===== config.mk =====
export PLATFORM = asap7
export DESIGN_NAME = fifo_ctrl
export DESIGN_NICKNAME = d
export VERILOG_FILES = /design/src/rtl/fifo_ctrl.sv
export SDC_FILE = /design/constraint.sdc
export NUM_CORES = 1
export LEC_CHECK = 0
export BUFFER_PORTS_ARGS = -buffer_cell BUFx2_ASAP7_75t_R
export CORE_ASPECT_RATIO = 2
export CORE_MARGIN = 1
export CORE_UTILIZATION = 50
export CORNER = BC
export CTS_BUF_LIST = BUFx8_ASAP7_75t_R
export DETAILED_ROUTE_END_ITERATION = 10
export PLACE_DENSITY_LB_ADDON = 0.1
export SLEW_MARGIN = 30
export SYNTH_ARGS = -nofsm -noshare
export SYNTH_HDL_FRONTEND = slang
export SYNTH_SLANG_ARGS = --single-unit

===== constraint.sdc =====
# times in ps, capacitances in fF
create_clock -name clk -period 390 [get_ports clk]
set_input_delay 19.5 -clock clk [delete_from_list [all_inputs] [get_ports clk]]
set_output_delay 19.5 -clock clk [all_outputs]
set_load 3 [all_outputs]

===== src/rtl/fifo_ctrl.sv =====
// Stream FIFO controller in front of mem_mod. Input words are written into
// mem_mod, read back in order, and the one-cycle read latency is absorbed by
// a two-entry output buffer so both sides can move one word per cycle.
//
// Handshake rule (both streams): a word transfers on a rising clock edge
// where valid and ready are both high. Valid never depends on ready in the
// same cycle. Ready may depend on registered state only.
module fifo_ctrl #(
    parameter int DATA_WIDTH = 8,
    parameter int MAX_ADDR   = 4,
    parameter int ADDRSIZE   = $clog2(MAX_ADDR)
) (
    input  logic                  clk,
    input  logic                  rst_n,
    input  logic                  in_valid,
    output logic                  in_ready,
    input  logic [DATA_WIDTH-1:0] in_data,
    output logic                  out_valid,
    input  logic                  out_ready,
    output logic [DATA_WIDTH-1:0] out_data,
    output logic                  mem_wr_en,
    output logic [ADDRSIZE-1:0]   mem_wr_addr,
    output logic [DATA_WIDTH-1:0] mem_wr_data,
    output logic                  mem_rd_en,
    output logic [ADDRSIZE-1:0]   mem_rd_addr,
    input  logic [DATA_WIDTH-1:0] mem_rd_data,
    output logic [ADDRSIZE+1:0]   count,
    output logic                  empty,
    output logic                  full
);

    localparam logic [ADDRSIZE-1:0] LAST_ADDR = ADDRSIZE'(MAX_ADDR - 1);
    localparam logic [ADDRSIZE:0]   MAX_CNT   = (ADDRSIZE + 1)'(MAX_ADDR);

    logic [ADDRSIZE-1:0]   wr_ptr_q, wr_ptr_d;
    logic [ADDRSIZE-1:0]   rd_ptr_q, rd_ptr_d;
    logic [ADDRSIZE:0]     mem_cnt_q, mem_cnt_d;
    logic                  inflight_q, inflight_d;
    logic [DATA_WIDTH-1:0] obuf0_q, obuf0_d;
    logic [DATA_WIDTH-1:0] obuf1_q, obuf1_d;
    logic [1:0]            occ_q, occ_d;

    logic       push;
    logic       pop;
    logic       rd_issue;
    logic [2:0] occ_after;
    logic [1:0] occ_tmp;

    // Handshakes, read issue decision and next-state for all registers.
    always_comb begin
        wr_ptr_d   = wr_ptr_q;
        rd_ptr_d   = rd_ptr_q;
        mem_cnt_d  = mem_cnt_q;
        inflight_d = 1'b0;
        obuf0_d    = obuf0_q;
        obuf1_d    = obuf1_q;
        occ_tmp    = occ_q;

        push = in_valid && (mem_cnt_q < MAX_CNT);
        pop  = (occ_q != 2'd0) && out_ready;

        // Buffer slots still committed after this cycle's pop; a new read is
        // allowed only if its data will have a slot to land in.
        occ_after = {1'b0, occ_q} + {2'b00, inflight_q} - {2'b00, pop};
        rd_issue  = (mem_cnt_q != '0) && (occ_after < 3'd2);

        if (push) begin
            wr_ptr_d = (wr_ptr_q == LAST_ADDR) ? '0 : wr_ptr_q + 1'b1;
        end
        if (rd_issue) begin
            rd_ptr_d = (rd_ptr_q == LAST_ADDR) ? '0 : rd_ptr_q + 1'b1;
        end
        mem_cnt_d  = mem_cnt_q + (ADDRSIZE + 1)'(push) - (ADDRSIZE + 1)'(rd_issue);
        inflight_d = rd_issue;

        // Shift out the popped word first, then land returning read data in
        // the lowest free slot.
        if (pop) begin
            obuf0_d = obuf1_q;
            occ_tmp = occ_q - 2'd1;
        end
        if (inflight_q) begin
            if (occ_tmp == 2'd0) begin
                obuf0_d = mem_rd_data;
            end else begin
                obuf1_d = mem_rd_data;
            end
            occ_tmp = occ_tmp + 2'd1;
        end
        occ_d = occ_tmp;
    end

    // State registers; an outstanding read is dropped by clearing inflight.
    always_ff @(posedge clk or negedge rst_n) begin
        if (!rst_n) begin
            wr_ptr_q   <= '0;
            rd_ptr_q   <= '0;
            mem_cnt_q  <= '0;
            inflight_q <= 1'b0;
            obuf0_q    <= '0;
            obuf1_q    <= '0;
            occ_q      <= '0;
        end else begin
            wr_ptr_q   <= wr_ptr_d;
            rd_ptr_q   <= rd_ptr_d;
            mem_cnt_q  <= mem_cnt_d;
            inflight_q <= inflight_d;
            obuf0_q    <= obuf0_d;
            obuf1_q    <= obuf1_d;
            occ_q      <= occ_d;
        end
    end

    assign in_ready    = (mem_cnt_q < MAX_CNT);
    assign out_valid   = (occ_q != 2'd0);
    assign out_data    = obuf0_q;
    assign mem_wr_en   = push;
    assign mem_wr_addr = wr_ptr_q;
    assign mem_wr_data = in_data;
    assign mem_rd_en   = rd_issue;
    assign mem_rd_addr = rd_ptr_q;
    assign count       = (ADDRSIZE + 2)'(mem_cnt_q) + (ADDRSIZE + 2)'(inflight_q)
                       + (ADDRSIZE + 2)'(occ_q);
    assign empty       = (count == '0);
    assign full        = (mem_cnt_q == MAX_CNT);

endmodule


==> results of run 1 <==
## routing by layer
metal	global-route usage	routed length, um	part of all wire	vias to the layer above
M7	0	0	0	-
M5	0.02619	17	0.043	4
M2	0.1198	120	0.31	826
M6	0.001812	0	0	0
M3	0.1461	220	0.56	78
M4	0.01933	32	0.082	32
M1	-	-	-	560
## sequential cells by signal, summed over array words and instances (netlist names)
signal,count
obuf1_q,8
out_data,8
mem_cnt_q,3
mem_rd_addr,2
mem_wr_addr,2
occ_q,2
inflight_q,1
## cell usage after synthesis, types with 2 or more instances
master	number
AND2x2	6
AND3x1	12
AND4x1	2
AO21x1	14
AO21x2	3
AOI211x1	9
BUFx2	10
BUFx6f	4
DFFASRHQNx1	26
FAx1	2
INVx1	21
NAND2x1	4
NAND2x2	2
NOR2x1	8
OA21x2	6
OAI21x1	3
XNOR2x2	6
## worst reg2reg max path, stage by stage (launching register included)
cell         delay (ps)
DFFASRHQNx1          64
OR2x6                29
AND3x1               58
AOI211x1             22
AO21x2               21
## cell families after synthesis
kind of cell / count (synthesis)
compound gates: 38
buf+inv: 38
simple gates: 38
flops: 26
xor+xnor: 7
fa+ha+maj: 2
other cells: 1
## metrics by stage
stage	std cells	instance area, sq um	setup WS (ps)
3_3_place_gp	260	26.01	171.3
2_1_floorplan	175	23.28	159.2
4_1_cts	273	27.26	125.9
6_report	273	27.26	129.2
5_1_grt	273	27.26	117.7
3_5_place_dp	260	26.01	165.4
## final cells by class
cell class                 count  area share
tie                           26     0.04171
multi-input combinational     85      0.3524
timing repair buffer          42      0.1123
clock inverter                 1    0.002674
clock buffer                   3     0.01925
inverter                      22     0.03743
tap                           68     0.07273
sequential                    26      0.3615
## timing repair
item	4_1_cts	5_1_grt
endpoints found under the hold margin	40	0
setup endpoints to repair	0	0
hold buffers	9	0
## worst min path at each step
stage	startpoint	end
4_1_cts	rst_n	occ_q[1]
3_5_place_dp	rst_n	occ_q[1]
2_1_floorplan	rst_n	inflight_q
3_3_place_gp	rst_n	occ_q[1]
6_report	rst_n	occ_q[1]
5_1_grt	rst_n	occ_q[1]
## power by group
group	total (mW)	switching, mW	internal [mW]
combinational	0.437	0.220	0.217
clock	0.0683	0.0320	0.0364
sequential	0.248	0.0639	0.184
==> metrics.txt, run 1 <==
Worst Setup EP=empty; pin count of the biggest net entering global routing=27; Worst path max stage delay=61 ps; Synth Register Bits=26; diode count=0; Setup Buffers After CTS=0; Reg2Reg Depth=4; post-layout util=0.6395; GP Congestion=0.5094; Via Count=1500; core area=42.63 sq um; r2r startpoint=occ_q[0]; post-CTS resize count=0; Reg2Reg Setup Slack=approximately 190 ps; clock root cell=BUFx8; WL per Instance=1.432 um; xor/xnor share of the synthesized area=0.05059; Worst path top cell family by delay=adder cells; Pre-antenna DRT Iters=2; hold slack=approximately 5.3 ps; RSZ-0062 raised after global routing=no; largest family of logic cells by synthesized area=compound AO/OA/AOI/OAI gates; CP Capture Type=primary output; Setup crit start=mem_cnt_q[0]; Slew Viols, Final=0; vias in the first global route=1495; worst slew pin tran=109.2 ps; Slew HR=0.6587; critical path class=reg2out; fin crit period=approximately 260 ps; vias per cell=5.495; share of layout cells above drive strength 1=0.3512; die height=roughly 11 um; Cell Pwr Density=around 28000 nW/um^2; Worst Skew=1.390 ps; final period utilization=0.6687; commonest non-fill, non-tap cell in the layout=BUFx2; HPWL after DPL=slightly above 300 um; DRT antenna net count=0; MaxCap Viol Count=0; Seq/Total Area, Yosys=0.4442; die width=~6.7 um; reg-to-reg critical path endpoint=out_data[5]; first-pass GRT wire length=645 um; Main synth FF type=DFFASRHQNx1; IO Count=50; Hold Path Class=in2async; multi-input logic area=9.608 sq um; Synth Area per Inst=between 0.1 and 0.15 sq um; Final setup viols=0; TritonCTS clock tree=built; Worst EP required=371 ps; CP max FO=8; Clock Pin Slew Worst Setup and Hold Paths=14 ps; buffers and inverters on the worst path=3; fraction of the mapped netlist area in simple logic gates=0.1643; worst IR drop on VDD=9623 uV; Adder-Cell Fraction of Synth Area=0.01840; Synth Instances=150; Nets=228; GR Util All Layers=0.06490; Max stage delay cell, worst path=DFFASRHQNx1; setup TNS=0 ps; area grow syn2layout=22.86%; num rows=34; DRC Markers=0; share of flip-flops with an asynchronous set or reset=1.000; H-Tree Depth=1; Max Clock Freq=3.834 GHz; cells along the critical path=INVx1, FAx1, FAx1, INVx1, AND4x1, BUFx2; Yosys warnings=1; Fillers=251; Die ar.=between 70 and 80 sq um; Synth top area share=0.4442; synthesized area=22.19 sq um; most frequent cells in the layout=42 x BUFx2, 26 x DFFASRHQNx1, 26 x TIEHIx1, 21 x INVx1, 14 x AO21x1; Synth area leader=DFFASRHQNx1; sequential cell area=between 9 and 10 sq um; TritonCTS buffer count=3; complex-gate fraction of the synthesized area=0.1997; Fin. Hold Viols=0; status=complete, no violations; final wirelength=391 um; CP startpoint kind=flip-flop; Synth cell types=29; worst skew pair latency=35 ps; Crit path arrival time=241 ps; critical path depth=6; clock tree buffer depth=2; Buffers on Ports=33; CTS sink cnt=26; Initial Util=0.5205; Power, Total=752.8 uW; Synth area leaders=DFFASRHQNx1 44%, AOI211x1 7.1%, AO21x1 5.5%; initial DRC count=8; gr ovfl total=0; LEAKAGE=about 12 nW
Power figures use the tool's default switching activity.
==> run 2: changes to the inputs <==
- CORE_UTILIZATION: 50 -> 49
- clock period: 390 -> 220 ps (I/O delays scaled with it)
==> metrics.txt, run 2 (synthesis results as in run 1) <==
TritonCTS clock tree=built; status=finished, violations left; H-Tree Depth=1 (unchanged); M4 Use GR=0.01865 (-0.0006746); pin count of the biggest net entering global routing=26 (-3.7%); final period utilization=1.033; most frequent cells in the layout=44 x BUFx2, 26 x DFFASRHQNx1, 26 x TIEHIx1, 20 x INVx1, 14 x AO21x1; cell mode on critical path=FAx1; Reg2Reg Depth=5 (+1); vias per cell=5.218 (-5.0%); DP Cell Count=265 (+1.9%); Slew Viols, Final=0 (unchanged); hold slack=0.3615 ps (-4.936 ps); Initial Util=0.5145 (-0.005986); buffers and inverters on the worst path=3 (unchanged); HPWL after DPL=311.7 um (+1.0%); Hold Path Stages=3; CP startpoint kind=flip-flop; Worst path top cell family by delay=adder cells; CP Capture Type=primary output; vias in the first global route=1536 (+2.7%); final worst setup slack=-7.271 ps (-136.5 ps); IO Count=50 (unchanged); Max stage delay cell, worst path=DFFASRHQNx1; WL per Instance=1.414 um (-1.3%); DRT antenna net count=0 (unchanged); Die ar.=77.83 sq um (+1.6%); first-pass GRT wire length=671 um (+4.0%); CTS sink cnt=26 (unchanged); hold-critical path endpoint=out_data[2]; Nets=240 (+5.3%); design area=28.30 sq um (+3.8%); Via Count=1487 (-0.87%); Worst EP required=209 ps (-162 ps); worst IR drop on VDD=17020 uV (+77%); Max Clock Freq=4.400 GHz; Cell Pwr Density=49410 nW/um^2 (+79%); Clock Pin Slew Worst Setup and Hold Paths=16 ps (+2 ps); Slew HR=0.6751 (+0.01645); pre-CTS setup slack=29.51 ps (-135.9 ps); fin crit period=227.3 ps; Worst path max stage delay=53 ps (-8 ps); worst skew pair latency=36 ps (about the same); DRC Markers=0 (unchanged); Fin. Hold Viols=0 (unchanged); area grow syn2layout=27.53%; Final setup viols=1 (+1); failing checks=negative setup slack; initial DRC count=12 (+4); Reg2Reg Setup Slack=41 ps (-151 ps); commonest non-fill, non-tap cell in the layout=BUFx2; core area=43.13 sq um (+1.2%); Most Crowded Layer GR=M3; RSZ-0062 raised after global routing=yes; M3 Use GR=0.1516 (+0.005486); setup TNS=-7.271 ps (-7.271 ps); Pre-antenna DRT Iters=2 (unchanged); GR Util All Layers=0.06650 (+0.001605); critical path class=reg2out; GP Congestion=0.5116 (+0.43%); r2r startpoint=inflight_q; clock tree buffer depth=2 (unchanged); die width=6.758 um (+0.72%); LEAKAGE=12.99 nW (+6.5%); M2 usage=0.1222 (+0.002391); final wirelength=403 um (+3.1%); worst slew pin tran=104.0 ps (-5.265 ps); Crit path arrival time=216 ps (-25 ps); Worst Skew=2.570 ps (+1.180 ps); gr ovfl total=0 (unchanged); share of layout cells above drive strength 1=0.3917 (+0.04049); hold path startpoint=mem_rd_data[2]; cells along the critical path=INVx5, FAx1, FAx1, INVx1, AND4x1, BUFx3; reg-to-reg critical path endpoint=mem_rd_addr[0]; Area after DPL=26.45 sq um (+1.7%); clock root cell=BUFx8; MaxCap Viol Count=0 (unchanged); TritonCTS buffer count=3 (unchanged); num rows=34 (unchanged); final non-filler cell total=285 (+4.4%); diode count=0 (unchanged); Hold Path Class=in2reg; CP max FO=2 (-6); Buffers on Ports=33 (unchanged); die height=11.52 um (+0.84%)
## run 2: changes by cell type in the layout (fill, tap and decap cells not counted), sizes merged
cell,before,now
BUF,45,57
## run 2: per-layer routing
| layer | up-vias | routed length (um) |
|---|---|---|
| M1 | 584 | - |
| M2 | 807 | 128 |
| M3 | 61 | 226 |
| M4 | 29 | 30 |
| M5 | 6 | 16 |
| M6 | 0 | 1 |
| M7 | - | 0 |
## run 2: timing repair
action | 4_1_cts | 5_1_grt
hold endpoints to repair | 42 | 2
setup buffers | 1 | 2
setup endpoints to repair | 1 | 1
pin swaps | 2 | 2
resized for setup | 2 | 1
hold buffers | 11 | 2
## run 2: cell type report
| class | count | area [sq um] |
|---|---|---|
| clock buffers | 3 | 0.5249 |
| clock inverters | 1 | 0.07290 |
| fillers | 262 | 14.83 |
| inverters | 22 | 1.035 |
| multi-input cells | 85 | 9.608 |
| flip-flops and latches | 26 | 9.856 |
| well taps | 68 | 1.983 |
| tie cells | 26 | 1.137 |
| repair buffers | 54 | 4.082 |
## run 2: worst max-delay path by stage
stage                     startpoint    end  slack [ps]  depth (start not counted)
after CTS                 inflight_q  empty          -8                          6
after global routing      inflight_q  empty         -13                          6
final                     inflight_q  empty          -7                          6
after floorplan           inflight_q  empty       -0.08                          5
after detailed placement  inflight_q  empty          30                          6
after global placement    inflight_q  empty          34                          6
## run 2: worst min-delay path, delay by kind of cell
family,cells,cell delay [ps]
AOI/OAI and AO/OA,1,15
buffers and inverters,2,23
## run 2: per-stage QoR
stage                     total power [mW]  utilization
after global routing                 1.449       0.6562
after detailed placement             1.243       0.6133
after CTS                            1.379       0.6484
after global placement               1.231       0.6133
after floorplan                      1.103            -
final                                1.398       0.6562
## run 2: where the power goes
part           switching (mW)  total (mW)  leakage, nW  internal [mW]
logic                   0.433       0.865         9.43          0.432
clock network          0.0577       0.122        0.506         0.0646
registers              0.0860       0.411         3.06          0.325
==> run 3: changes to the inputs <==
- SETUP_SLACK_MARGIN: not set -> 30.0
==> metrics.txt, run 3 (synthesis results as in run 1) <==
status=finished, violations left; failing checks=negative setup slack; worst IR drop on VDD=18170 uV (+6.7%); TritonCTS buffer count=3 (unchanged); commonest non-fill, non-tap cell in the layout=BUFx2; worst slew pin tran=103.9 ps (-0.04297 ps); vias per cell=5.269 (+0.99%); DRC Markers=0 (unchanged); initial DRC count=7 (-5); share of layout cells above drive strength 1=0.4099 (+0.01820); clock tree buffer depth=2 (unchanged); die height=11.52 um (unchanged); Worst EP required=209 ps (about the same); Crit path arrival time=216 ps (about the same); IO Count=50 (unchanged); final wirelength=416 um (+3.2%); critical path class=reg2out; hold path startpoint=mem_rd_data[2]; final non-filler cell total=290 (+1.8%); Nets=245 (+2.1%); CP max FO=3 (+1); pre-CTS setup slack=29.51 ps (unchanged); clock root cell=BUFx8; Fin. Hold Viols=0 (unchanged); Pre-antenna DRT Iters=2 (unchanged); HPWL after DPL=311.7 um (unchanged); pin count of the biggest net entering global routing=26 (unchanged); CTS sink cnt=26 (unchanged); area grow syn2layout=30.81%; Slew HR=0.6753 (about the same); H-Tree Depth=1 (unchanged); DP Cell Count=265 (unchanged); CP Capture Type=primary output; TritonCTS clock tree=built; fin crit period=227.2 ps (-0.08282 ps); Max Clock Freq=4.402 GHz (about the same); hold slack=0.08111 ps (-0.2804 ps); Area after DPL=26.45 sq um (unchanged); Cell Pwr Density=51640 nW/um^2 (+4.5%); vias in the first global route=1564 (+1.8%); DRT antenna net count=0 (unchanged); diode count=0 (unchanged); gr ovfl total=0 (unchanged); Initial Util=0.5145 (unchanged); Reg2Reg Setup Slack=41 ps (about the same); first-pass GRT wire length=681 um (+1.5%); GR Util All Layers=0.06744 (+0.0009380); Power, Total=1.499 mW (+7.2%); core area=43.13 sq um (unchanged); reg-to-reg critical path endpoint=obuf1_q[2]; Via Count=1528 (+2.8%); Hold Path Class=in2reg; final period utilization=1.033 (about the same); MaxCap Viol Count=0 (unchanged); die width=6.758 um (unchanged); Clock Pin Slew Worst Setup and Hold Paths=17 ps (about the same); GP Congestion=0.5116 (unchanged); Worst Skew=2.719 ps (+0.1485 ps); Buffers on Ports=33 (unchanged); Slew Viols, Final=0 (unchanged); Hold Path Stages=3 (unchanged); WL per Instance=1.434 um (+1.4%); RSZ-0062 raised after global routing=yes; LEAKAGE=13.70 nW (+5.5%); CP startpoint kind=flip-flop; r2r startpoint=inflight_q; Reg2Reg Depth=4 (-1); final worst setup slack=-7.188 ps (+0.08282 ps); Die ar.=77.83 sq um (unchanged); most frequent cells in the layout=41 x BUFx2, 26 x DFFASRHQNx1, 26 x TIEHIx1, 20 x INVx1, 14 x BUFx3; num rows=34 (unchanged); hold-critical path endpoint=out_data[2]; worst skew pair latency=36 ps (about the same); design area=29.03 sq um (+2.6%); Final setup viols=2 (+1)
-- run 3: changes by cell type in the layout (fill, tap and decap cells not counted), sizes merged --
| cell | change |
|---|---|
| BUF | +5 |
-- run 3: per-layer routing --
layer	GRT usage	part of all wire	vias up	wire length, um
M1	-	-	594	-
M2	0.1243	0.31	832	131
M6	0.002698	0.0024	0	1
M5	0.02593	0.038	6	16
M7	0	0	-	0
M3	0.1539	0.57	67	236
M4	0.01809	0.075	29	31
-- run 3: area by class of cell --
cell class / count / area, sq um
fillers: 258 / 14.10
flip-flops and latches: 26 / 9.856
multi-input cells: 85 / 9.623
repair buffers: 59 / 4.797
well taps: 68 / 1.983
tie cells: 26 / 1.137
inverters: 22 / 1.035
clock buffers: 3 / 0.5249
clock inverters: 1 / 0.07290
-- run 3: worst max path at each step --
stage / startpoint / to / slack, ps / depth (start not counted)
6_report: inflight_q / empty / -7 / 6
5_1_grt: inflight_q / empty / -13 / 6
4_1_cts: inflight_q / empty / -8 / 6
3_5_place_dp: inflight_q / empty / 30 / 6
3_3_place_gp: inflight_q / empty / 34 / 6
2_1_floorplan: inflight_q / empty / -0.08 / 5
-- run 3: stage by stage --
step	utilization	setup TNS (ps)
finish	0.6731	-11.73
global route	0.6731	-22.07
CTS	0.6596	-7.680
detailed placement	0.6133	0
global placement	0.6133	0
floorplan	-	-0.08185
-- run 3: timing repair --
action                     in CTS  in global routing
setup endpoints to repair       5                  5
setup buffers                   4                  4
pin swaps                       3                  2
hold buffers                   11                  2
hold endpoints to repair       42                  2
resized for setup               9                  3
-- run 3: critical path, cell delays in order (launching register included) --
cell and delay, ps:
DFFASRHQNx1 54, INVx5 9, FAx1 18, FAx1 50, INVx1 11, AND4x1 21, BUFx3 15
-- run 3: where the power goes --
group | switching [mW] | internal [mW]
logic | 0.453 | 0.513
clock network | 0.0579 | 0.0646
registers | 0.0859 | 0.325
total | 0.597 | 0.903
